This run uses the IHP SG13G2 PDK with a modified .lib file. The gates' delay, capacitance and power values were changed, so the results differ from those of the original IHP SG13G2. The other PDK files (.lef, .gds, wire RC) are unchanged.

[src/rtl/regfile_wr_arbiter_if.sv]
// Signal bundle between the writeback sources, the write-port arbiter and the register file.
// The arbiter takes the slave side; the requesters and register file take the master side.
interface regfile_wr_arbiter_if #(
  parameter int NUM_REQ = 2,
  parameter int DATA_W  = 8,
  parameter int ADDR_W  = 3
);
  logic [NUM_REQ-1:0]        req_valid;
  logic [NUM_REQ*ADDR_W-1:0] req_addr;
  logic [NUM_REQ*DATA_W-1:0] req_data;
  logic [NUM_REQ-1:0]        req_ready;
  logic [ADDR_W-1:0]         rd_addr1;
  logic [ADDR_W-1:0]         rd_addr2;
  logic                      rd_hazard1;
  logic                      rd_hazard2;
  logic                      rf_wr_en;
  logic [ADDR_W-1:0]         rf_wr_addr;
  logic [DATA_W-1:0]         rf_wr_data;
  logic                      init_done;

  modport master (
    output req_valid, req_addr, req_data, rd_addr1, rd_addr2,
    input  req_ready, rd_hazard1, rd_hazard2, rf_wr_en, rf_wr_addr, rf_wr_data, init_done
  );

  modport slave (
    input  req_valid, req_addr, req_data, rd_addr1, rd_addr2,
    output req_ready, rd_hazard1, rd_hazard2, rf_wr_en, rf_wr_addr, rf_wr_data, init_done
  );
endinterface

[src/rtl/regfile_wr_arbiter.sv]
// Round-robin owner of the register file write port; zero-fills the file after reset
// and flags reads that hit a write still registered on the port.
//
// state  | meaning
// S_INIT | writing zero to address init_cnt each cycle, requesters held off
// S_RUN  | round-robin arbitration of writeback requesters, one write per cycle
module regfile_wr_arbiter #(
  parameter int NUM_REQ = 2,
  parameter int DATA_W  = 8,
  parameter int ADDR_W  = 3
) (
  input logic                 clk,
  input logic                 reset,
  regfile_wr_arbiter_if.slave bus
);
  localparam int NUM_REGS = 2 ** ADDR_W;
  localparam int PTR_W    = (NUM_REQ > 1) ? $clog2(NUM_REQ) : 1;

  typedef enum logic {S_INIT, S_RUN} state_t;

  state_t              state_q, state_d;
  logic [ADDR_W-1:0]   init_cnt_q, init_cnt_d;
  logic [PTR_W-1:0]    rr_ptr_q, rr_ptr_d;
  logic                wr_en_q, wr_en_d;
  logic [ADDR_W-1:0]   wr_addr_q, wr_addr_d;
  logic [DATA_W-1:0]   wr_data_q, wr_data_d;
  logic                init_done_q, init_done_d;

  logic [NUM_REQ-1:0]  grant;
  logic                grant_any;
  logic [PTR_W-1:0]    grant_idx;
  logic [PTR_W:0]      scan;
  logic [PTR_W:0]      ptr_nxt;
  logic [ADDR_W-1:0]   sel_addr;
  logic [DATA_W-1:0]   sel_data;

  // Scan from rr_ptr with an explicit wrap so non-power-of-two NUM_REQ never
  // lands on an unused index.
  always_comb begin
    grant     = '0;
    grant_any = 1'b0;
    grant_idx = '0;
    scan      = '0;
    if (state_q == S_RUN) begin
      for (int k = 0; k < NUM_REQ; k++) begin
        scan = {1'b0, rr_ptr_q} + (PTR_W+1)'(k);
        if (scan >= (PTR_W+1)'(NUM_REQ))
          scan = scan - (PTR_W+1)'(NUM_REQ);
        if (!grant_any && bus.req_valid[scan[PTR_W-1:0]]) begin
          grant_any = 1'b1;
          grant_idx = scan[PTR_W-1:0];
        end
      end
    end
    if (grant_any)
      grant[grant_idx] = 1'b1;
  end

  always_comb begin
    sel_addr = '0;
    sel_data = '0;
    for (int i = 0; i < NUM_REQ; i++) begin
      if (grant[i]) begin
        sel_addr = bus.req_addr[i*ADDR_W +: ADDR_W];
        sel_data = bus.req_data[i*DATA_W +: DATA_W];
      end
    end
  end

  always_comb begin
    ptr_nxt = {1'b0, grant_idx} + (PTR_W+1)'(1);
    if (ptr_nxt == (PTR_W+1)'(NUM_REQ))
      ptr_nxt = '0;
  end

  always_comb begin
    state_d     = state_q;
    init_cnt_d  = init_cnt_q;
    rr_ptr_d    = rr_ptr_q;
    wr_en_d     = 1'b0;
    wr_addr_d   = wr_addr_q;
    wr_data_d   = wr_data_q;
    init_done_d = init_done_q;
    case (state_q)
      S_INIT: begin
        wr_en_d    = 1'b1;
        wr_addr_d  = init_cnt_q;
        wr_data_d  = '0;
        init_cnt_d = init_cnt_q + ADDR_W'(1);
        if (init_cnt_q == ADDR_W'(NUM_REGS - 1)) begin
          state_d     = S_RUN;
          init_done_d = 1'b1;
        end
      end
      S_RUN: begin
        if (grant_any) begin
          wr_en_d   = 1'b1;
          wr_addr_d = sel_addr;
          wr_data_d = sel_data;
          rr_ptr_d  = ptr_nxt[PTR_W-1:0];
        end
      end
      default: state_d = S_INIT;
    endcase
  end

  always_ff @(posedge clk or posedge reset) begin
    if (reset) begin
      state_q     <= S_INIT;
      init_cnt_q  <= '0;
      rr_ptr_q    <= '0;
      wr_en_q     <= 1'b0;
      wr_addr_q   <= '0;
      wr_data_q   <= '0;
      init_done_q <= 1'b0;
    end else begin
      state_q     <= state_d;
      init_cnt_q  <= init_cnt_d;
      rr_ptr_q    <= rr_ptr_d;
      wr_en_q     <= wr_en_d;
      wr_addr_q   <= wr_addr_d;
      wr_data_q   <= wr_data_d;
      init_done_q <= init_done_d;
    end
  end

  assign bus.req_ready  = grant;
  assign bus.rf_wr_en   = wr_en_q;
  assign bus.rf_wr_addr = wr_addr_q;
  assign bus.rf_wr_data = wr_data_q;
  assign bus.init_done  = init_done_q;

  // Until the zero-fill finishes every read is treated as hitting an unwritten entry.
  assign bus.rd_hazard1 = ~init_done_q | (wr_en_q & (wr_addr_q == bus.rd_addr1));
  assign bus.rd_hazard2 = ~init_done_q | (wr_en_q & (wr_addr_q == bus.rd_addr2));
endmodule
[src/flat_wrapper.sv]
// flat-port wrapper written by rule: the top's interface ports become plain ports
module regfile_wr_arbiter_flat 
#(
  parameter int NUM_REQ = 2,
  parameter int DATA_W  = 8,
  parameter int ADDR_W  = 3
)
  (clk, reset, bus_req_valid, bus_req_addr, bus_req_data, bus_rd_addr1, bus_rd_addr2, bus_req_ready, bus_rd_hazard1, bus_rd_hazard2, bus_rf_wr_en, bus_rf_wr_addr, bus_rf_wr_data, bus_init_done);
  regfile_wr_arbiter_if #(.NUM_REQ(NUM_REQ), .DATA_W(DATA_W), .ADDR_W(ADDR_W)) bus_i ();
  input logic clk;
  input logic reset;
  input wire logic [$bits(bus_i.req_valid)-1:0] bus_req_valid;
  input wire logic [$bits(bus_i.req_addr)-1:0] bus_req_addr;
  input wire logic [$bits(bus_i.req_data)-1:0] bus_req_data;
  input wire logic [$bits(bus_i.rd_addr1)-1:0] bus_rd_addr1;
  input wire logic [$bits(bus_i.rd_addr2)-1:0] bus_rd_addr2;
  output wire logic [$bits(bus_i.req_ready)-1:0] bus_req_ready;
  output wire logic [$bits(bus_i.rd_hazard1)-1:0] bus_rd_hazard1;
  output wire logic [$bits(bus_i.rd_hazard2)-1:0] bus_rd_hazard2;
  output wire logic [$bits(bus_i.rf_wr_en)-1:0] bus_rf_wr_en;
  output wire logic [$bits(bus_i.rf_wr_addr)-1:0] bus_rf_wr_addr;
  output wire logic [$bits(bus_i.rf_wr_data)-1:0] bus_rf_wr_data;
  output wire logic [$bits(bus_i.init_done)-1:0] bus_init_done;
  assign bus_i.req_valid = bus_req_valid;
  assign bus_i.req_addr = bus_req_addr;
  assign bus_i.req_data = bus_req_data;
  assign bus_i.rd_addr1 = bus_rd_addr1;
  assign bus_i.rd_addr2 = bus_rd_addr2;
  assign bus_req_ready = bus_i.req_ready;
  assign bus_rd_hazard1 = bus_i.rd_hazard1;
  assign bus_rd_hazard2 = bus_i.rd_hazard2;
  assign bus_rf_wr_en = bus_i.rf_wr_en;
  assign bus_rf_wr_addr = bus_i.rf_wr_addr;
  assign bus_rf_wr_data = bus_i.rf_wr_data;
  assign bus_init_done = bus_i.init_done;
  regfile_wr_arbiter #(.NUM_REQ(NUM_REQ), .DATA_W(DATA_W), .ADDR_W(ADDR_W)) u_core (.clk(clk), .reset(reset), .bus(bus_i));
endmodule
[config.mk]
export PLATFORM = ihp-sg13g2
export DESIGN_NAME = regfile_wr_arbiter_flat
export DESIGN_NICKNAME = d
export VERILOG_FILES = /design/src/rtl/regfile_wr_arbiter_if.sv /design/src/rtl/regfile_wr_arbiter.sv /design/src/flat_wrapper.sv
export SDC_FILE = /design/constraint.sdc
export NUM_CORES = 1
export LEC_CHECK = 0
export BUFFER_PORTS_ARGS = -buffer_cell sg13g2_buf_2
export CAP_MARGIN = 20
export CORE_MARGIN = 18
export CORE_UTILIZATION = 35
export DETAILED_ROUTE_END_ITERATION = 10
export HOLD_SLACK_MARGIN = 0.06
export LIB_FILES = /design/modified/sg13g2_stdcell_typ_1p20V_25C.lib
export MAX_ROUTING_LAYER = Metal4
export PLACE_DENSITY = 0.64
export SLEW_MARGIN = 30
export SYNTH_ARGS = -nofsm -noshare
export SYNTH_HDL_FRONTEND = slang
export SYNTH_SLANG_ARGS = --single-unit
[constraint.sdc]
create_clock -name clk -period 4 [get_ports clk]
set_clock_uncertainty 0.1 [all_clocks]
set_input_delay 0.4 -clock clk [delete_from_list [all_inputs] [get_ports clk]]
set_output_delay 0.4 -clock clk [all_outputs]
set_load 0.01 [all_outputs]
[ihp-sg13g2_excerpts/config.mk]
# Some lines of ihp-sg13g2/config.mk
# The design's config.mk overrides what is set with ?=.
export DONT_USE_CELLS += \
sg13g2_lgcp_1 \
sg13g2_sighold \
sg13g2_slgcp_1 \
sg13g2_dfrbp_2
export MIN_ROUTING_LAYER    ?= Metal2
export MAX_ROUTING_LAYER    ?= Metal5
[ihp-sg13g2_excerpts/tech.lef]
# Some lines of ihp-sg13g2/lef/sg13g2_tech.lef
LAYER Metal2
  TYPE ROUTING ;
  DIRECTION VERTICAL ;
  PITCH 0.48 ;
  WIDTH 0.20 ;
END Metal2
LAYER Metal3
  TYPE ROUTING ;
  DIRECTION HORIZONTAL ;
  PITCH 0.42 ;
  WIDTH 0.20 ;
END Metal3
LAYER Metal4
  TYPE ROUTING ;
  DIRECTION VERTICAL ;
  PITCH 0.48 ;
  WIDTH 0.20 ;
END Metal4
LAYER Metal5
  TYPE ROUTING ;
  DIRECTION HORIZONTAL ;
  PITCH 0.42 ;
  WIDTH 0.20 ;
END Metal5
# Some lines of ihp-sg13g2/lef/sg13g2_stdcell.lef
SITE CoreSite
  CLASS CORE ;
  SIZE 0.48 BY 3.78 ;
END CoreSite
[ihp-sg13g2_excerpts/setRC.tcl]
# Some lines of ihp-sg13g2/setRC.tcl
# Resistance in kohm and capacitance in pF, per um of wire. Final timing uses extracted values instead.
set_layer_rc -layer Metal2 -resistance 2.53519E-03 -capacitance 1.69121E-04
set_layer_rc -layer Metal3 -resistance 1.54329E-03 -capacitance 1.82832E-04
set_layer_rc -layer Metal4 -resistance 6.31424E-04 -capacitance 1.66454E-04
set_layer_rc -layer Metal5 -resistance 6.84051E-04 -capacitance 8.57431E-05
set_wire_rc -signal -resistance 2.07259E-03 -capacitance 1.73072E-04
set_wire_rc -clock -resistance 2.48603E-03 -capacitance 1.44812E-04
[ihp-sg13g2_excerpts/modified/cells.lib]
/* Modified .lib (not the original IHP SG13G2 values) */
/* Excerpt of the modified library that the flow read. Cells: for some kinds of gate, the type with
   the most instances after synthesis (run 1). It also covers part of the worst setup path after
   layout (run 1). Some of that path's arcs have their delay table, with only the index points near
   the path's slews and loads. Further tables are examples, with their first few index points only.
   Other cells, attributes and tables are omitted. */
/* /design/modified/sg13g2_stdcell_typ_1p20V_25C.lib (modified) */
library (sg13g2_stdcell_typ_1p20V_25C) {
  delay_model : table_lookup;
  capacitive_load_unit (1,pf);
  leakage_power_unit : "1pW";
  time_unit : "1ns";
  voltage_unit : "1V";
  nom_voltage : 1.2;
  power_lut_template (POWER_7x7ds1) {
    variable_1 : input_transition_time;
    variable_2 : total_output_net_capacitance;
  }
  lu_table_template (TIMING_DELAY_7x7ds1) {
    variable_1 : input_net_transition;
    variable_2 : total_output_net_capacitance;
  }
  power_lut_template (passive_POWER_7x1ds1) {
    variable_1 : input_transition_time;
  }
  cell (sg13g2_a22oi_1) {
    area : 10.8486;
    cell_leakage_power : 162.472;
    pin (Y) {
      direction : "output";
      function : "!((A1*A2)+(B1*B2))";
      timing () {
        related_pin : "A1";
        timing_sense : negative_unate;
        timing_type : combinational;
        cell_rise (TIMING_DELAY_7x7ds1) {
          index_1 ("0.0186, 0.0966");
          index_2 ("0.001, 0.0234, 0.039");
          values ( \
            "0.0616458, 0.211527, 0.314345", \
            "0.0935119, 0.249496, 0.352739" \
          );
        }
      }
      internal_power () {
        related_pin : "B2";
        rise_power (POWER_7x7ds1) {
          index_1 ("0.0186, 0.0966, 0.174");
          index_2 ("0.001, 0.0234");
          values ( \
            "0.0027888, 0.00305214", \
            "0.00250341, 0.00280845", \
            "0.00255989, 0.00278753" \
          );
        }
      }
    }
    pin (A1) {
      direction : "input";
      capacitance : 0.00313465;
      rise_capacitance : 0.00311138;
      fall_capacitance : 0.00315792;
    }
    pin (A2) {
      direction : "input";
      capacitance : 0.00312665;
      rise_capacitance : 0.00317853;
      fall_capacitance : 0.00307477;
    }
    pin (B1) {
      direction : "input";
      capacitance : 0.00306825;
      rise_capacitance : 0.0032068;
      fall_capacitance : 0.00292971;
    }
    pin (B2) {
      direction : "input";
      capacitance : 0.00304554;
      rise_capacitance : 0.00310958;
      fall_capacitance : 0.00298152;
    }
  }
  cell (sg13g2_and3_2) {
    area : 12.7008;
    pin (X) {
      direction : "output";
      function : "(A*B*C)";
      timing () {
        related_pin : "A";
        timing_sense : positive_unate;
        timing_type : combinational;
        cell_rise (TIMING_DELAY_7x7ds1) {
          index_1 ("0.174, 0.3294");
          index_2 ("0.001, 0.0468, 0.078");
          values ( \
            "0.334366, 0.508721, 0.596227", \
            "0.414943, 0.596496, 0.684668" \
          );
        }
      }
    }
    pin (A) {
      direction : "input";
      capacitance : 0.00168594;
      rise_capacitance : 0.00168348;
      fall_capacitance : 0.00168841;
    }
    pin (B) {
      direction : "input";
      capacitance : 0.00166581;
      rise_capacitance : 0.00169675;
      fall_capacitance : 0.00163488;
    }
    pin (C) {
      direction : "input";
      capacitance : 0.00166837;
      rise_capacitance : 0.00170673;
      fall_capacitance : 0.00163002;
    }
  }
  cell (sg13g2_and4_1) {
    area : 14.5152;
    cell_leakage_power : 361.543;
    pin (X) {
      direction : "output";
      function : "(A*B*C*D)";
    }
    pin (A) {
      direction : "input";
      capacitance : 0.00156405;
      rise_capacitance : 0.00155522;
      fall_capacitance : 0.00157287;
    }
    pin (B) {
      direction : "input";
      capacitance : 0.00164722;
      rise_capacitance : 0.00166997;
      fall_capacitance : 0.00162446;
    }
    pin (C) {
      direction : "input";
      capacitance : 0.00164419;
      rise_capacitance : 0.00167308;
      fall_capacitance : 0.00161529;
    }
    pin (D) {
      direction : "input";
      capacitance : 0.00164944;
      rise_capacitance : 0.00168456;
      fall_capacitance : 0.00161431;
    }
  }
  cell (sg13g2_buf_1) {
    area : 7.2576;
    pin (X) {
      direction : "output";
      function : "A";
      timing () {
        related_pin : "A";
        timing_sense : positive_unate;
        timing_type : combinational;
        cell_rise (TIMING_DELAY_7x7ds1) {
          index_1 ("0.0186, 0.0966, 0.174, 0.3294");
          index_2 ("0.0234, 0.039");
          values ( \
            "0.204108, 0.281237", \
            "0.264134, 0.341389", \
            "0.302279, 0.379387", \
            "0.358786, 0.435749" \
          );
        }
      }
    }
    pin (A) {
      direction : "input";
      capacitance : 0.00178808;
      rise_capacitance : 0.00181126;
      fall_capacitance : 0.0017649;
    }
  }
  cell (sg13g2_buf_2) {
    area : 9.072;
    pin (X) {
      direction : "output";
      function : "A";
      timing () {
        related_pin : "A";
        timing_sense : positive_unate;
        timing_type : combinational;
        cell_rise (TIMING_DELAY_7x7ds1) {
          index_1 ("0.174, 0.3294");
          index_2 ("0.001, 0.0468");
          values ( \
            "0.208387, 0.337059", \
            "0.270442, 0.406599" \
          );
        }
      }
    }
    pin (A) {
      direction : "input";
      capacitance : 0.00206922;
      rise_capacitance : 0.00210377;
      fall_capacitance : 0.00203466;
    }
  }
  cell (sg13g2_buf_8) {
    area : 23.5872;
    cell_leakage_power : 810.447;
    pin (X) {
      direction : "output";
      function : "A";
    }
    pin (A) {
      direction : "input";
      capacitance : 0.00676697;
      rise_capacitance : 0.00687999;
      fall_capacitance : 0.00665395;
    }
  }
  cell (sg13g2_dfrbpq_1) {
    area : 48.9888;
    cell_leakage_power : 801.51;
    pin (Q) {
      direction : "output";
      function : "IQ";
      timing () {
        related_pin : "CLK";
        timing_sense : non_unate;
        timing_type : rising_edge;
        cell_rise (TIMING_DELAY_7x7ds1) {
          index_1 ("0.0966, 0.174, 0.3294");
          index_2 ("0.0234, 0.039");
          values ( \
            "0.436299, 0.509265", \
            "0.47922, 0.552167", \
            "0.543781, 0.616893" \
          );
        }
      }
    }
    pin (CLK) {
      direction : "input";
      capacitance : 0.00276968;
      rise_capacitance : 0.00296935;
      fall_capacitance : 0.00253673;
      internal_power () {
        rise_power (passive_POWER_7x1ds1) {
          index_1 ("0.0186, 0.0966");
          values ( \
            "0.0152446, 0.0147115" \
          );
        }
      }
    }
    pin (D) {
      direction : "input";
      capacitance : 0.00141962;
      rise_capacitance : 0.00140953;
      fall_capacitance : 0.00142972;
    }
    pin (RESET_B) {
      direction : "input";
      capacitance : 0.00508666;
      rise_capacitance : 0.00509659;
      fall_capacitance : 0.00507838;
    }
    ff (IQ,IQN) {
      clear : "RESET_B'";
      clocked_on : "CLK";
      next_state : "D";
    }
  }
  cell (sg13g2_inv_1) {
    area : 5.4432;
    cell_leakage_power : 159.398;
    pin (Y) {
      direction : "output";
      function : "!(A)";
      timing () {
        related_pin : "A";
        timing_sense : negative_unate;
        timing_type : combinational;
        cell_rise (TIMING_DELAY_7x7ds1) {
          index_1 ("0.0186, 0.0966");
          index_2 ("0.001, 0.0234, 0.039");
          values ( \
            "0.0374278, 0.154512, 0.233209", \
            "0.0724968, 0.23183, 0.313662" \
          );
        }
      }
    }
    pin (A) {
      direction : "input";
      capacitance : 0.00203589;
      rise_capacitance : 0.00207263;
      fall_capacitance : 0.00199915;
    }
  }
  cell (sg13g2_nand2_1) {
    area : 7.2576;
    cell_leakage_power : 133.243;
    pin (Y) {
      direction : "output";
      function : "!(A*B)";
      timing () {
        related_pin : "A";
        timing_sense : negative_unate;
        timing_type : combinational;
        cell_rise (TIMING_DELAY_7x7ds1) {
          index_1 ("0.0186, 0.0966, 0.174");
          index_2 ("0.001, 0.0234, 0.039");
          values ( \
            "0.0424827, 0.162429, 0.24328", \
            "0.0817295, 0.242189, 0.325924", \
            "0.101315, 0.305386, 0.399122" \
          );
        }
      }
    }
    pin (A) {
      direction : "input";
      capacitance : 0.00259734;
      rise_capacitance : 0.00263488;
      fall_capacitance : 0.0025598;
    }
    pin (B) {
      direction : "input";
      capacitance : 0.00268031;
      rise_capacitance : 0.00278643;
      fall_capacitance : 0.00257418;
    }
  }
  cell (sg13g2_nor3_2) {
    area : 16.3296;
    cell_leakage_power : 367.706;
    pin (Y) {
      direction : "output";
      function : "!(A+B+C)";
      timing () {
        related_pin : "A";
        timing_sense : negative_unate;
        timing_type : combinational;
        cell_rise (TIMING_DELAY_7x7ds1) {
          index_1 ("0.0186, 0.0966, 0.174");
          index_2 ("0.001, 0.0468");
          values ( \
            "0.115902, 0.455692", \
            "0.157518, 0.501106", \
            "0.182226, 0.537189" \
          );
        }
      }
    }
    pin (A) {
      direction : "input";
      capacitance : 0.00397419;
      rise_capacitance : 0.0039288;
      fall_capacitance : 0.00401957;
    }
    pin (B) {
      direction : "input";
      capacitance : 0.00396874;
      rise_capacitance : 0.0039676;
      fall_capacitance : 0.00396987;
    }
    pin (C) {
      direction : "input";
      capacitance : 0.00384458;
      rise_capacitance : 0.00396277;
      fall_capacitance : 0.00372637;
    }
  }
  cell (sg13g2_o21ai_1) {
    area : 9.072;
    cell_leakage_power : 211.489;
    pin (Y) {
      direction : "output";
      function : "!((A1+A2)*B1)";
      timing () {
        related_pin : "A1";
        timing_sense : negative_unate;
        timing_type : combinational;
        cell_rise (TIMING_DELAY_7x7ds1) {
          index_1 ("0.0186, 0.0966");
          index_2 ("0.001, 0.0234, 0.039");
          values ( \
            "0.112294, 0.375693, 0.556053", \
            "0.160185, 0.430134, 0.610969" \
          );
        }
      }
      internal_power () {
        related_pin : "B1";
        rise_power (POWER_7x7ds1) {
          index_1 ("0.0186, 0.0966");
          index_2 ("0.001, 0.0234, 0.039");
          values ( \
            "0.00205411, 0.00267701, 0.00266777", \
            "0.00186809, 0.00239073, 0.002438" \
          );
        }
      }
    }
    pin (A1) {
      direction : "input";
      capacitance : 0.00222522;
      rise_capacitance : 0.00228636;
      fall_capacitance : 0.00216409;
    }
    pin (A2) {
      direction : "input";
      capacitance : 0.0022048;
      rise_capacitance : 0.00232818;
      fall_capacitance : 0.00208142;
    }
    pin (B1) {
      direction : "input";
      capacitance : 0.00211836;
      rise_capacitance : 0.00217775;
      fall_capacitance : 0.00205896;
    }
  }
  cell (sg13g2_xnor2_1) {
    area : 14.5152;
    cell_leakage_power : 387.586;
    pin (Y) {
      direction : "output";
      function : "!(A^B)";
      timing () {
        related_pin : "A";
        timing_sense : non_unate;
        timing_type : combinational;
        cell_rise (TIMING_DELAY_7x7ds1) {
          index_1 ("0.0186, 0.0966, 0.174");
          index_2 ("0.001, 0.0234, 0.039");
          values ( \
            "0.0815942, 0.279622, 0.414521", \
            "0.122907, 0.327875, 0.463319", \
            "0.148571, 0.369551, 0.506165" \
          );
        }
      }
    }
    pin (A) {
      direction : "input";
      capacitance : 0.00387904;
      rise_capacitance : 0.00390194;
      fall_capacitance : 0.00385613;
    }
    pin (B) {
      direction : "input";
      capacitance : 0.00351093;
      rise_capacitance : 0.00352563;
      fall_capacitance : 0.00349624;
    }
  }
}
The following results are with the modified .lib, not the original.
* Use of the excerpt's cells after synthesis (run 1) *
instances and area
  cell              count  area of all instances (um^2)
  dfrbpq_1          18     881.8
  o21ai_1           13     117.9
  inv_1             13     70.8
  a22oi_1           12     130.2
  xnor2_1           8      116.1
  nand2_1           3      21.8
  buf_8             2      47.2
  nor3_2            1      16.3
  and4_1            1      14.5
  and3_2            1      12.7
  other types (12)  15     177.8
  total             87     1607.1

* Cell delays on the worst setup path of the routed design (run 1) *
Extracted parasitics: loads include the wires, and delays are computed at the effective capacitance, not at the whole load.

start of the path
  path kind = reg-to-output
  launch clock arrival = 0.3667 ns

arcs
  cell      arc     transitions  input wire delay (ns)  slew at the input (ns)  fanout  output load (pF)  arc delay (ns)  output arrival (ns)
  dfrbpq_1  CLK->Q  rise->rise   0.0000                 0.1126                  7       0.0386            0.5160          0.8827
  and3_2    A->X    rise->rise   0.0004                 0.2712                  4       0.0245            0.4763          1.3594
  buf_1     A->X    rise->rise   0.0004                 0.1522                  8       0.0335            0.3414          1.7011
  buf_2     A->X    rise->rise   0.0003                 0.2522                  1       0.0145            0.2786          1.9800

end of the path
  arrival = 1.9803 ns
  required time = 3.5000 ns
  path slack = 1.5197 ns

The following results are with the modified .lib, not the original.
==> results of run 1 <==
critical path: cells and delay by family, from the launching register on:
kind / cells / cell delay (ns)
simple gates: 1 / 0.48
buf+inv: 2 / 0.62
flops: 1 / 0.52
cell type report:
cell class	instances	area, um2	area share, %
repair buffers	53	472	22.4
multi-input cells	52	579	27.5
clock buffers	7	74.4	3.53
flip-flops and latches	18	882	41.9
inverters	15	99.8	4.74
flip-flops by register name, summed over array words and instances (netlist names):
signal / flops
u_core.init_cnt_q: 3
u_core.bus.init_done: 1
u_core.state_q: 1
u_core.bus.rf_wr_data: 8
u_core.bus.rf_wr_en: 1
u_core.rr_ptr_q: 1
u_core.bus.rf_wr_addr: 3
placed cells by master (no fill, tap or decap):
cell / instances
a21o_1: 2
a21oi_1: 2
a21oi_2: 1
a22oi_1: 12
and2_1: 1
and3_1: 1
and3_2: 1
and4_1: 1
buf_1: 5
buf_2: 53
buf_4: 2
dfrbpq_1: 18
inv_1: 13
inv_4: 1
inv_8: 1
nand2_1: 3
nand2_2: 1
nand2b_1: 1
nand4_1: 2
nor2b_2: 1
nor3_2: 1
o21ai_1: 13
xnor2_1: 8
xor2_1: 1
routing by layer:
metal | wire (um) | share of wire (%)
Metal5 | 0 | 0
Metal4 | 86 | 2.3
Metal3 | 1460 | 39
Metal2 | 2200 | 59
power breakdown:
part | internal [W] | switching (W)
sequential | 0.000348 | 0.00000542
combinational | 0.0000332 | 0.0000272
clock | 0.0000482 | 0.0000404
total | 0.000429 | 0.0000730
worst max path at each step:
stage,from,end,slack (ns),depth (start not counted)
after floorplan,reset,u_core.bus.init_done,2.51,1
after global placement,bus_req_valid[1],bus_req_ready[0],1.96,5
after detailed placement,bus_req_valid[1],bus_req_ready[0],1.86,5
after CTS,u_core.state_q,bus_req_ready[0],1.50,3
after global routing,u_core.state_q,bus_req_ready[0],1.36,3
final,u_core.state_q,bus_req_ready[0],1.52,3
kinds of logic after synthesis:
group,Yosys count,synth area share (%)
and+or+nand+nor,13,8.81
DFF,18,54.9
AOI/OAI and AO/OA,30,19.1
buffers and inverters,17,9.14
xor gates and xnor gates,9,8.13
through the flow:
step | worst slack [ns] | power (W) | utilization (%) | hold WS, ns | cells
2_1_floorplan | 2.51 | 0.000393 | - | 0.334 | 87
3_3_place_gp | 1.96 | 0.000421 | 47.1 | 0.358 | 138
3_5_place_dp | 1.86 | 0.000424 | 47.1 | 0.372 | 138
4_1_cts | 1.50 | 0.000506 | 48.8 | 0.203 | 145
5_1_grt | 1.36 | 0.000521 | 48.8 | 0.191 | 145
6_report | 1.52 | 0.000502 | 48.8 | 0.225 | 145
==> impl_results.html, run 1 <==
<table>
<tr><th>Metric</th><th>Value</th></tr>
<tr><th colspan="2">Run</th></tr>
<tr><td>Count of maximum capacitance violations</td><td>0</td></tr>
<tr><th colspan="2">CTS</th></tr>
<tr><td>Number of buffers added to fix hold violations after cts</td><td>0</td></tr>
<tr><td>Worst skew pair latency</td><td>0.37 ns</td></tr>
<tr><td>Number of CTS-inserted buffers</td><td>5</td></tr>
<tr><td># H-tree levels</td><td>2</td></tr>
<tr><td>CTS tree</td><td>built</td></tr>
<tr><td>Maximum root-to-sink buffer count</td><td>2</td></tr>
<tr><td>Clock sink count</td><td>18</td></tr>
<tr><td>Clock-pin slew on the worst setup and hold paths</td><td>0.11 ns</td></tr>
<tr><td>CTS root buf</td><td>buf_2</td></tr>
<tr><td>PostCTS Resize Cnt</td><td>0</td></tr>
<tr><td>Post CTS Setup Buffer Count</td><td>0</td></tr>
<tr><th colspan="2">Yosys</th></tr>
<tr><td>Post-synth design cell area</td><td>1610 um2</td></tr>
<tr><td>Register bit total from synthesis</td><td>18</td></tr>
<tr><td>Cells after synthesis</td><td>87</td></tr>
<tr><td>Mean cell area of the mapped netlist</td><td>18.5 um2</td></tr>
<tr><td>Synth top area share</td><td>54.9%</td></tr>
<tr><td>Number of library cell types mapped by synthesis</td><td>22</td></tr>
<tr><td>Number of nets produced by synthesis</td><td>119</td></tr>
<tr><td>Leading post-synthesis cells by instance count</td><td>18 x dfrbpq_1, 13 x inv_1, 13 x o21ai_1</td></tr>
<tr><td>Top FF cell, synth</td><td>dfrbpq_1</td></tr>
<tr><td>Dominant cell type by area after synthesis</td><td>dfrbpq_1</td></tr>
<tr><td>Cell types occupying the most area after synthesis</td><td>dfrbpq_1 55%, a22oi_1 8.1%, o21ai_1 7.3%</td></tr>
<tr><td>Sequential cell area fraction in the yosys report</td><td>54.9%</td></tr>
<tr><td>Yosys warning total</td><td>1</td></tr>
<tr><td>Most common cell in the synthesized netlist</td><td>dfrbpq_1</td></tr>
<tr><th colspan="2">Drt</th></tr>
<tr><td>Per-cell via count in the routed design</td><td>~5.4</td></tr>
<tr><td>Total vias in the final route</td><td>779</td></tr>
<tr><td>Starting DRT DRC Count</td><td>35</td></tr>
<tr><td>Detailed-route wire length</td><td>3760 um</td></tr>
<tr><td>Number of remaining DRC errors</td><td>0</td></tr>
<tr><td>Number of detailed-route iterations in the first pass</td><td>4</td></tr>
<tr><td>Detail Route Antenna Nets</td><td>0</td></tr>
<tr><td>Final routed wire length divided by cell count</td><td>25.9 um</td></tr>
<tr><th colspan="2">Timing</th></tr>
<tr><td>Max Clock Freq</td><td>~0.4 GHz</td></tr>
<tr><td>Max-slew violations</td><td>0</td></tr>
<tr><td>Pins over their fanout limit</td><td>0</td></tr>
<tr><td>Tcrit/Tclk final</td><td>62.0%</td></tr>
<tr><td>Unrepaired setup endpoints after global routing</td><td>false</td></tr>
<tr><td>Sum Neg Setup Slack</td><td>0 ns</td></tr>
<tr><td>Transition time at the pin with the least slew margin</td><td>0.399 ns</td></tr>
<tr><td>Final number of setup-violating endpoints</td><td>0</td></tr>
<tr><td>Final Hold Viols</td><td>0</td></tr>
<tr><td>Max-Slew Margin vs Limit</td><td>84.1%</td></tr>
<tr><td>Final critical path time including I/O delays and setup</td><td>2.48 ns</td></tr>
<tr><th colspan="2">Floorplanning</th></tr>
<tr><td>Starting density of the core</td><td>37.2%</td></tr>
<tr><td>Top Ports</td><td>49</td></tr>
<tr><td>Die Outline Area</td><td>10,800 um2</td></tr>
<tr><td>Well tap count</td><td>0</td></tr>
<tr><td>Floorplan die width</td><td>104 um</td></tr>
<tr><td>Standard cell core area</td><td>4320 um2</td></tr>
<tr><td>Site row count</td><td>17</td></tr>
<tr><td>Die height</td><td>104 um</td></tr>
<tr><th colspan="2">Hold path</th></tr>
<tr><td>End point of the most critical hold path</td><td>u_core.bus.rf_wr_addr[0]</td></tr>
<tr><td>Hold crit path type</td><td>in2reg</td></tr>
<tr><td>Number of instances on the worst hold path</td><td>3</td></tr>
<tr><td>Launch instance of the worst min-delay path</td><td>bus_req_addr[0]</td></tr>
<tr><th colspan="2">Global routing</th></tr>
<tr><td>Number of antenna violations at the first check in global routing</td><td>0</td></tr>
<tr><td>Grt Metal3 use</td><td>7.00%</td></tr>
<tr><td>Largest net degree at the start of global routing</td><td>9</td></tr>
<tr><td>Global-route wire length before repair</td><td>5840 um</td></tr>
<tr><td>Number of global-route vias before repair</td><td>876</td></tr>
<tr><td>Metal2 routing resource usage after global routing</td><td>15.0%</td></tr>
<tr><td>GR Util Metal4</td><td>0%</td></tr>
<tr><td>Global-route congestion overflow total</td><td>0</td></tr>
<tr><td>Total track usage</td><td>7.30%</td></tr>
<tr><td>Gr busiest metal</td><td>Metal2</td></tr>
<tr><th colspan="2">Critical path</th></tr>
<tr><td>Depth of the worst register-to-register path</td><td>4</td></tr>
<tr><td>Kind of capture point of the worst setup path</td><td>output pin</td></tr>
<tr><td>Critical Path Source Type</td><td>flip-flop</td></tr>
<tr><td>Data arrival, critical path</td><td>1.98 ns</td></tr>
<tr><td>Slowest cell on crit path</td><td>dfrbpq_1</td></tr>
<tr><td>Critical path fanouts, max</td><td>8</td></tr>
<tr><td>Largest stage delay, worst path</td><td>0.52 ns</td></tr>
<tr><td>Critical R2R Launch</td><td>u_core.state_q</td></tr>
<tr><td>Setup slack of the worst register-to-register path</td><td>between 2 and 2.5 ns</td></tr>
<tr><td>Critical Path RT</td><td>3.50 ns</td></tr>
<tr><td>Worst path cell trace</td><td>and3_2 &gt; buf_1 &gt; buf_2</td></tr>
<tr><td>Type of the worst setup path</td><td>reg2out</td></tr>
<tr><td>Critical R2R Capture</td><td>u_core.bus.rf_wr_data[3]</td></tr>
<tr><th colspan="2">Layout</th></tr>
<tr><td>Fraction of layout cells with a size suffix above 1</td><td>42.8%</td></tr>
<tr><td>Diodes inserted</td><td>0</td></tr>
<tr><td>Total Nets Final</td><td>177</td></tr>
<tr><td>Synthesis-to-finish area growth</td><td>31.0%</td></tr>
<tr><td>Number of inserted filler cells in the final layout</td><td>278</td></tr>
<tr><td>Final instance area</td><td>2110 um2</td></tr>
<tr><th colspan="2">Placed design</th></tr>
<tr><td>Placed standard-cell area</td><td>2030 um2</td></tr>
<tr><td># port buffers</td><td>48</td></tr>
<tr><td>Detailed placer's ending HPWL</td><td>between 3000 and 4000 um</td></tr>
<tr><td>Final GP Congestion</td><td>0.616</td></tr>
<tr><th colspan="2">Power and ir drop</th></tr>
<tr><td>Leakage power</td><td>242 nW</td></tr>
<tr><td>Areal power density over the cells</td><td>238 nW/um2</td></tr>
<tr><td>Worst voltage drop across the vdd grid</td><td>between 1 and 1.5 mV</td></tr>
<tr><th colspan="2">Outcome</th></tr>
<tr><td>Outcome</td><td>finished, final reports clean</td></tr>
</table>
Power figures use the tool's default switching activity.
==> run 2: changes to the inputs <==
PLACE_DENSITY = 0.67   (was 0.64)
clock period = 2.25 ns   (was 4 ns; I/O delays follow)
The following results are with the modified .lib, not the original.
==> run 2 against run 1 <==
  * Combinational power up 110%
  * Total power up 81%
  * Clock-buffer cell count unchanged
  * Routed wire length up 12%
  * Global-route usage up 0.082 points
  * Critical path depth up 1
  * Via count up 9.9%
  * Core utilization up 4.1 points
  * Critical endpoint is now bus_req_ready[1]
  * Largest power group unchanged
==> impl_results.html, run 2 (synthesis results as in run 1) <==
<table>
<tr><th>Metric</th><th>Value</th></tr>
<tr><th colspan="2">Timing</th></tr>
<tr><td>Sum Neg Setup Slack</td><td>0 ns (unchanged)</td></tr>
<tr><td>Final Hold Viols</td><td>0 (unchanged)</td></tr>
<tr><td>Final number of setup-violating endpoints</td><td>0 (unchanged)</td></tr>
<tr><td>Unrepaired setup endpoints after global routing</td><td>false</td></tr>
<tr><td>Pins over their fanout limit</td><td>0 (unchanged)</td></tr>
<tr><td>Hold Worst Slack</td><td>0.0810 ns (-0.144 ns)</td></tr>
<tr><td>Max-Slew Margin vs Limit</td><td>86.8% (+2.7 points)</td></tr>
<tr><td>Tcrit/Tclk final</td><td>91.3%</td></tr>
<tr><td>Max-slew violations</td><td>0 (unchanged)</td></tr>
<tr><td>Transition time at the pin with the least slew margin</td><td>0.332 ns (-0.0674 ns)</td></tr>
<tr><td>Max Clock Freq</td><td>0.487 GHz</td></tr>
<tr><td>Final critical path time including I/O delays and setup</td><td>2.06 ns</td></tr>
<tr><th colspan="2">Global routing</th></tr>
<tr><td>Number of global-route vias before repair</td><td>879 (+0.34%)</td></tr>
<tr><td>Number of antenna violations at the first check in global routing</td><td>0 (unchanged)</td></tr>
<tr><td>Total track usage</td><td>7.38% (+0.082 points)</td></tr>
<tr><td>Largest net degree at the start of global routing</td><td>9 (unchanged)</td></tr>
<tr><td>Global-route wire length before repair</td><td>5930 um (+1.6%)</td></tr>
<tr><td>Global-route congestion overflow total</td><td>0 (unchanged)</td></tr>
<tr><th colspan="2">Power and ir drop</th></tr>
<tr><td>Leakage power</td><td>236 nW (-2.8%)</td></tr>
<tr><td>Areal power density over the cells</td><td>398 nW/um2 (+67%)</td></tr>
<tr><td>Worst voltage drop across the vdd grid</td><td>2.42 mV (+96%)</td></tr>
<tr><th colspan="2">Critical path</th></tr>
<tr><td>Critical Path RT</td><td>1.92 ns (-1.58 ns)</td></tr>
<tr><td>Data arrival, critical path</td><td>1.73 ns (-0.25 ns)</td></tr>
<tr><td>Type of the worst setup path</td><td>reg2out</td></tr>
<tr><td>Depth of the worst register-to-register path</td><td>5 (+1)</td></tr>
<tr><td>Critical R2R Launch</td><td>u_core.state_q</td></tr>
<tr><td>Critical R2R Capture</td><td>u_core.bus.rf_wr_data[5]</td></tr>
<tr><td>Kind of capture point of the worst setup path</td><td>output pin</td></tr>
<tr><td>Setup slack of the worst register-to-register path</td><td>0.43 ns (-1.63 ns)</td></tr>
<tr><td>Critical Path Source Type</td><td>flip-flop</td></tr>
<tr><td>Critical path fanouts, max</td><td>5 (-3)</td></tr>
<tr><th colspan="2">Placed design</th></tr>
<tr><td>Detailed placer's ending HPWL</td><td>3210 um (+0.96%)</td></tr>
<tr><td>Final GP Congestion</td><td>0.589 (-4.3%)</td></tr>
<tr><td>Count of placed standard cells including taps</td><td>138 (unchanged)</td></tr>
<tr><td># port buffers</td><td>48 (unchanged)</td></tr>
<tr><th colspan="2">Floorplanning</th></tr>
<tr><td>Standard cell core area</td><td>4320 um2 (unchanged)</td></tr>
<tr><td>Floorplan die width</td><td>104 um (unchanged)</td></tr>
<tr><td>Die Outline Area</td><td>10,800 um2 (unchanged)</td></tr>
<tr><td>Top Ports</td><td>49 (unchanged)</td></tr>
<tr><td>Site row count</td><td>17 (unchanged)</td></tr>
<tr><td>Die height</td><td>104 um (unchanged)</td></tr>
<tr><td>Starting density of the core</td><td>37.2% (unchanged)</td></tr>
<tr><td>Well tap count</td><td>0 (unchanged)</td></tr>
<tr><th colspan="2">Hold path</th></tr>
<tr><td>End point of the most critical hold path</td><td>u_core.bus.rf_wr_addr[2]</td></tr>
<tr><td>Hold crit path type</td><td>in2reg</td></tr>
<tr><td>Number of instances on the worst hold path</td><td>3 (unchanged)</td></tr>
<tr><td>Launch instance of the worst min-delay path</td><td>bus_req_addr[2]</td></tr>
<tr><th colspan="2">CTS</th></tr>
<tr><td>CTS tree</td><td>built</td></tr>
<tr><td>CTS root buf</td><td>buf_2</td></tr>
<tr><td># H-tree levels</td><td>2 (unchanged)</td></tr>
<tr><td>Clock-pin slew on the worst setup and hold paths</td><td>0.10 ns (about the same)</td></tr>
<tr><td>Clock sink count</td><td>18 (unchanged)</td></tr>
<tr><td>Maximum root-to-sink buffer count</td><td>2 (unchanged)</td></tr>
<tr><td>Worst skew pair latency</td><td>0.35 ns (-0.02 ns)</td></tr>
<tr><td>Number of CTS-inserted buffers</td><td>5 (unchanged)</td></tr>
<tr><th colspan="2">Run</th></tr>
<tr><td>Count of maximum capacitance violations</td><td>0 (unchanged)</td></tr>
<tr><th colspan="2">Layout</th></tr>
<tr><td>Synthesis-to-finish area growth</td><td>42.0%</td></tr>
<tr><td>Highest-count cells in the layout ignoring fill and taps</td><td>55 x buf_2, 17 x dfrbpq_1, 13 x inv_1, 13 x o21ai_1, 12 x a22oi_1</td></tr>
<tr><td>Post-layout instance count excluding filler cells</td><td>156 (+7.6%)</td></tr>
<tr><td>Total Nets Final</td><td>188 (+6.2%)</td></tr>
<tr><td>Diodes inserted</td><td>0 (unchanged)</td></tr>
<tr><td>Most common library cell in the layout ignoring fill and taps</td><td>buf_2</td></tr>
<tr><td>Fraction of layout cells with a size suffix above 1</td><td>42.3% (-0.45 points)</td></tr>
<tr><td>Largest register FFs</td><td>8 (unchanged)</td></tr>
<tr><th colspan="2">Drt</th></tr>
<tr><td>Total vias in the final route</td><td>856 (+9.9%)</td></tr>
<tr><td>Starting DRT DRC Count</td><td>60 (+71%)</td></tr>
<tr><td>Final routed wire length divided by cell count</td><td>26.9 um (+3.9%)</td></tr>
<tr><td>Metal2 wire length</td><td>2550 um (+16%)</td></tr>
<tr><td>Number of detailed-route iterations in the first pass</td><td>4 (unchanged)</td></tr>
<tr><td>Total Metal3 wirelength after detailed routing</td><td>1470 um (+0.34%)</td></tr>
<tr><td>Metal4 layer wire length in the routed design</td><td>180 um (+110%)</td></tr>
<tr><td>Detail Route Antenna Nets</td><td>0 (unchanged)</td></tr>
<tr><td>Per-cell via count in the routed design</td><td>5.49 (+2.1%)</td></tr>
<tr><td>Number of remaining DRC errors</td><td>0 (unchanged)</td></tr>
<tr><td>Detailed-route wire length</td><td>4200 um (+12%)</td></tr>
<tr><th colspan="2">Outcome</th></tr>
<tr><td>Outcome</td><td>finished, final reports clean</td></tr>
</table>
-- run 2: repair_timing --
action,in CTS,in global routing
endpoints found under the hold margin,2,7
resized for setup,0,3
endpoints found under the setup margin,1,2
hold buffers,2,8
pin swaps,1,0
setup buffers,1,0
-- run 2: worst max-delay path by stage --
| stage | startpoint | to | slack [ns] | depth (start not counted) |
|---|---|---|---|---|
| floorplan | u_core.state_q | u_core.bus.rf_wr_data[0] | 0.77 | 4 |
| detailed placement | u_core.state_q | u_core.bus.rf_wr_data[1] | 0.43 | 4 |
| CTS | u_core.state_q | bus_req_ready[1] | 0.05 | 3 |
| global placement | u_core.state_q | bus_req_ready[0] | 0.49 | 3 |
| global route | u_core.rr_ptr_q | bus_req_ready[1] | 0.03 | 4 |
| finish | u_core.rr_ptr_q | bus_req_ready[1] | 0.19 | 4 |
-- run 2: worst max-delay path: stages (launching register included) --
cell and delay [ns]:
dfrbpq_1 0.38, nand2b_1 0.19, and3_2 0.37, buf_2 0.24, buf_2 0.20
-- run 2: per-layer routing --
metal   vias up  share of wire, %  GRT usage, %
Metal5        -                 0             -
Metal3       25                35          6.63
Metal1      450                 -             -
Metal4        0               4.3             0
Metal2      381                61          15.8
-- run 2: layout make-up --
class	count	area, um2
fillers	250	2040
flip-flops and latches	18	884
repair buffers	64	646
multi-input cells	52	579
inverters	15	99.8
clock buffers	7	74.4
-- run 2: per-stage QoR --
step / total power [W] / util [%] / area [um2] / worst slack (ns)
after floorplan: 0.000699 / - / 1610 / 0.772
after global placement: 0.000749 / 47.1 / 2030 / 0.495
after detailed placement: 0.000753 / 47.1 / 2030 / 0.434
after CTS: 0.000901 / 49.7 / 2150 / 0.0504
after global routing: 0.000941 / 52.9 / 2280 / 0.0269
final: 0.000909 / 52.9 / 2280 / 0.195
-- run 2: power by group --
part | switching, W | total [W] | internal [W]
Combinational | 0.0000530 | 0.000124 | 0.0000708
Sequential | 0.0000102 | 0.000629 | 0.000618
Clock | 0.0000711 | 0.000157 | 0.0000857
Total | 0.000134 | 0.000909 | 0.000775
==> run 3: changes to the inputs <==
clock period = 1.7 ns   (was 2.25 ns; I/O delays follow)
The following results are with the modified .lib, not the original.
==> run 3 against run 2 <==
  * Global-route usage up 2.1 points
  * Sequential power up 33%
  * The flow now finishes with violations (setup timing)
  * Combinational power up 92%
  * Clock-buffer cell count unchanged
  * Final area up 20%
  * Clock power up 31%
  * Largest power group unchanged
  * Highest routed layer unchanged
  * Sequential share of layout area down 6.2 points
==> impl_results.html, run 3 (synthesis results as in run 1) <==
<table>
<tr><th>Metric</th><th>Value</th></tr>
<tr><th colspan="2">Global routing</th></tr>
<tr><td>Largest net degree at the start of global routing</td><td>9 (unchanged)</td></tr>
<tr><td>Total track usage</td><td>9.47% (+2.1 points)</td></tr>
<tr><td>Global-route wire length before repair</td><td>7420 um (+25%)</td></tr>
<tr><td>Number of antenna violations at the first check in global routing</td><td>0 (unchanged)</td></tr>
<tr><td>Global-route congestion overflow total</td><td>0 (unchanged)</td></tr>
<tr><td>Number of global-route vias before repair</td><td>1,022 (+16%)</td></tr>
<tr><th colspan="2">Hold path</th></tr>
<tr><td>Hold crit path type</td><td>in2reg</td></tr>
<tr><td>Number of instances on the worst hold path</td><td>3 (unchanged)</td></tr>
<tr><th colspan="2">Critical path</th></tr>
<tr><td>Kind of capture point of the worst setup path</td><td>output pin</td></tr>
<tr><td>Slowest cell on crit path</td><td>dfrbpq_2</td></tr>
<tr><td>Depth of the worst register-to-register path</td><td>6 (+1)</td></tr>
<tr><td>Worst path buffer plus inverter count</td><td>2 (unchanged)</td></tr>
<tr><td>Most prevalent standard cell on the critical path</td><td>buf_8</td></tr>
<tr><td>Largest stage delay, worst path</td><td>0.39 ns (about the same)</td></tr>
<tr><td>Worst path cell trace</td><td>nand2b_1 &gt; and3_1 &gt; buf_8 &gt; buf_8</td></tr>
<tr><td>Critical Path RT</td><td>1.43 ns (-0.49 ns)</td></tr>
<tr><td>Setup slack of the worst register-to-register path</td><td>-0.09 ns (-0.52 ns)</td></tr>
<tr><td>Cell family with most CP delay</td><td>simple AND/OR/NAND/NOR gates</td></tr>
<tr><td>Start point of the critical path</td><td>u_core.rr_ptr_q</td></tr>
<tr><td>Critical R2R Capture</td><td>u_core.bus.rf_wr_data[2]</td></tr>
<tr><td>Critical Path Source Type</td><td>flip-flop</td></tr>
<tr><td>Critical path fanouts, max</td><td>3 (-2)</td></tr>
<tr><td>Data arrival, critical path</td><td>1.56 ns (-0.17 ns)</td></tr>
<tr><td>CP Capture Point</td><td>bus_req_ready[1]</td></tr>
<tr><td>Type of the worst setup path</td><td>reg2out</td></tr>
<tr><td>Critical R2R Launch</td><td>u_core.rr_ptr_q</td></tr>
<tr><td>Count of cell instances traversed by the critical path</td><td>4 (unchanged)</td></tr>
<tr><th colspan="2">Timing</th></tr>
<tr><td>Final number of setup-violating endpoints</td><td>10 (+10)</td></tr>
<tr><td>Max Clock Freq</td><td>between 0.5 and 0.6 GHz</td></tr>
<tr><td>Final critical path time including I/O delays and setup</td><td>1.83 ns</td></tr>
<tr><td>Transition time at the pin with the least slew margin</td><td>0.357 ns (+0.0254 ns)</td></tr>
<tr><td>Tcrit/Tclk final</td><td>108%</td></tr>
<tr><td>Final Hold Viols</td><td>0 (unchanged)</td></tr>
<tr><td>Final critical-path setup slack</td><td>-0.129 ns (-0.323 ns)</td></tr>
<tr><td>Sum Neg Setup Slack</td><td>-0.654 ns (-0.654 ns)</td></tr>
<tr><td>Pins over their fanout limit</td><td>0 (unchanged)</td></tr>
<tr><td>Max-Slew Margin vs Limit</td><td>85.8% (-1.0 points)</td></tr>
<tr><td>Unrepaired setup endpoints after global routing</td><td>true</td></tr>
<tr><td>Max-slew violations</td><td>0 (unchanged)</td></tr>
<tr><th colspan="2">Run</th></tr>
<tr><td>Count of maximum capacitance violations</td><td>0 (unchanged)</td></tr>
<tr><th colspan="2">Floorplanning</th></tr>
<tr><td>Standard cell core area</td><td>4320 um2 (unchanged)</td></tr>
<tr><td>Floorplan die width</td><td>104 um (unchanged)</td></tr>
<tr><td>Die height</td><td>104 um (unchanged)</td></tr>
<tr><td>Top Ports</td><td>49 (unchanged)</td></tr>
<tr><td>Die Outline Area</td><td>10,800 um2 (unchanged)</td></tr>
<tr><td>Well tap count</td><td>0 (unchanged)</td></tr>
<tr><td>Site row count</td><td>17 (unchanged)</td></tr>
<tr><td>Starting density of the core</td><td>37.2% (unchanged)</td></tr>
<tr><th colspan="2">Drt</th></tr>
<tr><td>Detail Route Antenna Nets</td><td>0 (unchanged)</td></tr>
<tr><td>Number of detailed-route iterations in the first pass</td><td>4 (unchanged)</td></tr>
<tr><td>Final routed wire length divided by cell count</td><td>27.8 um (+3.4%)</td></tr>
<tr><td>Total Metal3 wirelength after detailed routing</td><td>1690 um (+15%)</td></tr>
<tr><td>Total vias in the final route</td><td>1,041 (+22%)</td></tr>
<tr><td>Number of remaining DRC errors</td><td>0 (unchanged)</td></tr>
<tr><td>Detailed-route wire length</td><td>5090 um (+21%)</td></tr>
<tr><td>Metal4 layer wire length in the routed design</td><td>695 um (+290%)</td></tr>
<tr><td>Starting DRT DRC Count</td><td>88 (+47%)</td></tr>
<tr><td>Per-cell via count in the routed design</td><td>5.69 (+3.7%)</td></tr>
<tr><td>Metal2 wire length</td><td>2700 um (+6.1%)</td></tr>
<tr><th colspan="2">CTS</th></tr>
<tr><td># H-tree levels</td><td>2 (unchanged)</td></tr>
<tr><td>CTS tree</td><td>built</td></tr>
<tr><td>Clock sink count</td><td>18 (unchanged)</td></tr>
<tr><td>Clock-pin slew on the worst setup and hold paths</td><td>0.11 ns (about the same)</td></tr>
<tr><td>Maximum root-to-sink buffer count</td><td>2 (unchanged)</td></tr>
<tr><td>CTS root buf</td><td>buf_2</td></tr>
<tr><td>Worst skew pair latency</td><td>0.37 ns (+0.02 ns)</td></tr>
<tr><td>Number of CTS-inserted buffers</td><td>5 (unchanged)</td></tr>
<tr><th colspan="2">Layout</th></tr>
<tr><td>Most common library cell in the layout ignoring fill and taps</td><td>buf_2</td></tr>
<tr><td>FF/Latch Area</td><td>891 um2 (+0.82%)</td></tr>
<tr><td>Total Nets Final</td><td>215 (+14%)</td></tr>
<tr><td>Share of the core filled with cells</td><td>63.4% (+11 points)</td></tr>
<tr><td>Synthesis-to-finish area growth</td><td>70.4%</td></tr>
<tr><td>Highest-count cells in the layout ignoring fill and taps</td><td>52 x buf_2, 20 x dlygate4sd3_1, 15 x buf_1</td></tr>
<tr><td>Area used by multi-input combinational logic</td><td>579 um2 (unchanged)</td></tr>
<tr><td>Fraction of layout cells with a size suffix above 1</td><td>41.0% (-1.3 points)</td></tr>
<tr><td>Diodes inserted</td><td>0 (unchanged)</td></tr>
<tr><td>Largest register FFs</td><td>8 (unchanged)</td></tr>
<tr><td>Number of inserted filler cells in the final layout</td><td>221 (-12%)</td></tr>
<tr><td>Post-layout instance count excluding filler cells</td><td>183 (+17%)</td></tr>
<tr><th colspan="2">Placed design</th></tr>
<tr><td>Worst setup slack before clock tree synthesis</td><td>0.0631 ns (-0.371 ns)</td></tr>
<tr><td>Final GP Congestion</td><td>0.595 (+0.87%)</td></tr>
<tr><td>Count of placed standard cells including taps</td><td>143 (+3.6%)</td></tr>
<tr><td># port buffers</td><td>48 (unchanged)</td></tr>
<tr><td>Detailed placer's ending HPWL</td><td>3240 um (+0.94%)</td></tr>
<tr><th colspan="2">Outcome</th></tr>
<tr><td>Outcome</td><td>finished, violations left</td></tr>
<tr><td>Failing checks</td><td>setup timing</td></tr>
<tr><th colspan="2">Power and ir drop</th></tr>
<tr><td>Leakage power</td><td>198 nW (-16%)</td></tr>
<tr><td>Power after layout</td><td>0.00128 W (+41%)</td></tr>
<tr><td>Worst voltage drop across the vdd grid</td><td>3.10 mV (+28%)</td></tr>
<tr><td>Areal power density over the cells</td><td>468 nW/um2 (+17%)</td></tr>
</table>
==> run 3: repair_timing <==
item,in CTS,in global routing
hold endpoints to repair,11,0
hold buffers,20,0
pin swaps,9,6
endpoints found under the setup margin,7,14
gates resized for setup,13,7
setup buffers,9,4
==> run 3: tightest hold or removal path, cell delays in order <==
cell     delay [ns]
buf_2          0.11
a22oi_1        0.10
o21ai_1        0.10
==> run 3: how the worst min path moves through the flow <==
| stage | from | end | slack, ns |
|---|---|---|---|
| after global routing | bus_req_data[2] | u_core.bus.rf_wr_data[2] | 0.07 |
| after global placement | u_core.init_cnt_q[0] | u_core.init_cnt_q[0] | 0.36 |
| after CTS | bus_req_data[2] | u_core.bus.rf_wr_data[2] | 0.07 |
| after detailed placement | u_core.init_cnt_q[0] | u_core.init_cnt_q[0] | 0.37 |
| final | bus_req_data[2] | u_core.bus.rf_wr_data[2] | 0.09 |
| after floorplan | bus_req_addr[0] | u_core.bus.rf_wr_addr[0] | 0.24 |
==> run 3: stage by stage <==
step,hold WS (ns),area (um2)
6_report,0.0897,2740
5_1_grt,0.0679,2740
3_5_place_dp,0.367,2070
4_1_cts,0.0747,2630
3_3_place_gp,0.364,2070
2_1_floorplan,0.236,1610
==> run 3: area by class of cell <==
type | count | area share, %
timing repair buffer | 91 | 40.0
inverter | 15 | 3.64
sequential | 18 | 32.5
clock buffer | 7 | 2.72
multi-input combinational | 52 | 21.1
==> run 3: layer usage <==
layer	global-route usage [%]	vias up	share of wire, %
Metal2	20.9	478	53
Metal3	7.47	57	33
Metal1	-	506	-
Metal5	-	-	0
Metal4	0.732	0	14
==> run 3: power by group <==
group          switching, W  total, W  internal [W]
combinational     0.0000856  0.000238      0.000152
clock             0.0000930  0.000206      0.000113
sequential        0.0000136  0.000837      0.000823
total              0.000192   0.00128       0.00109
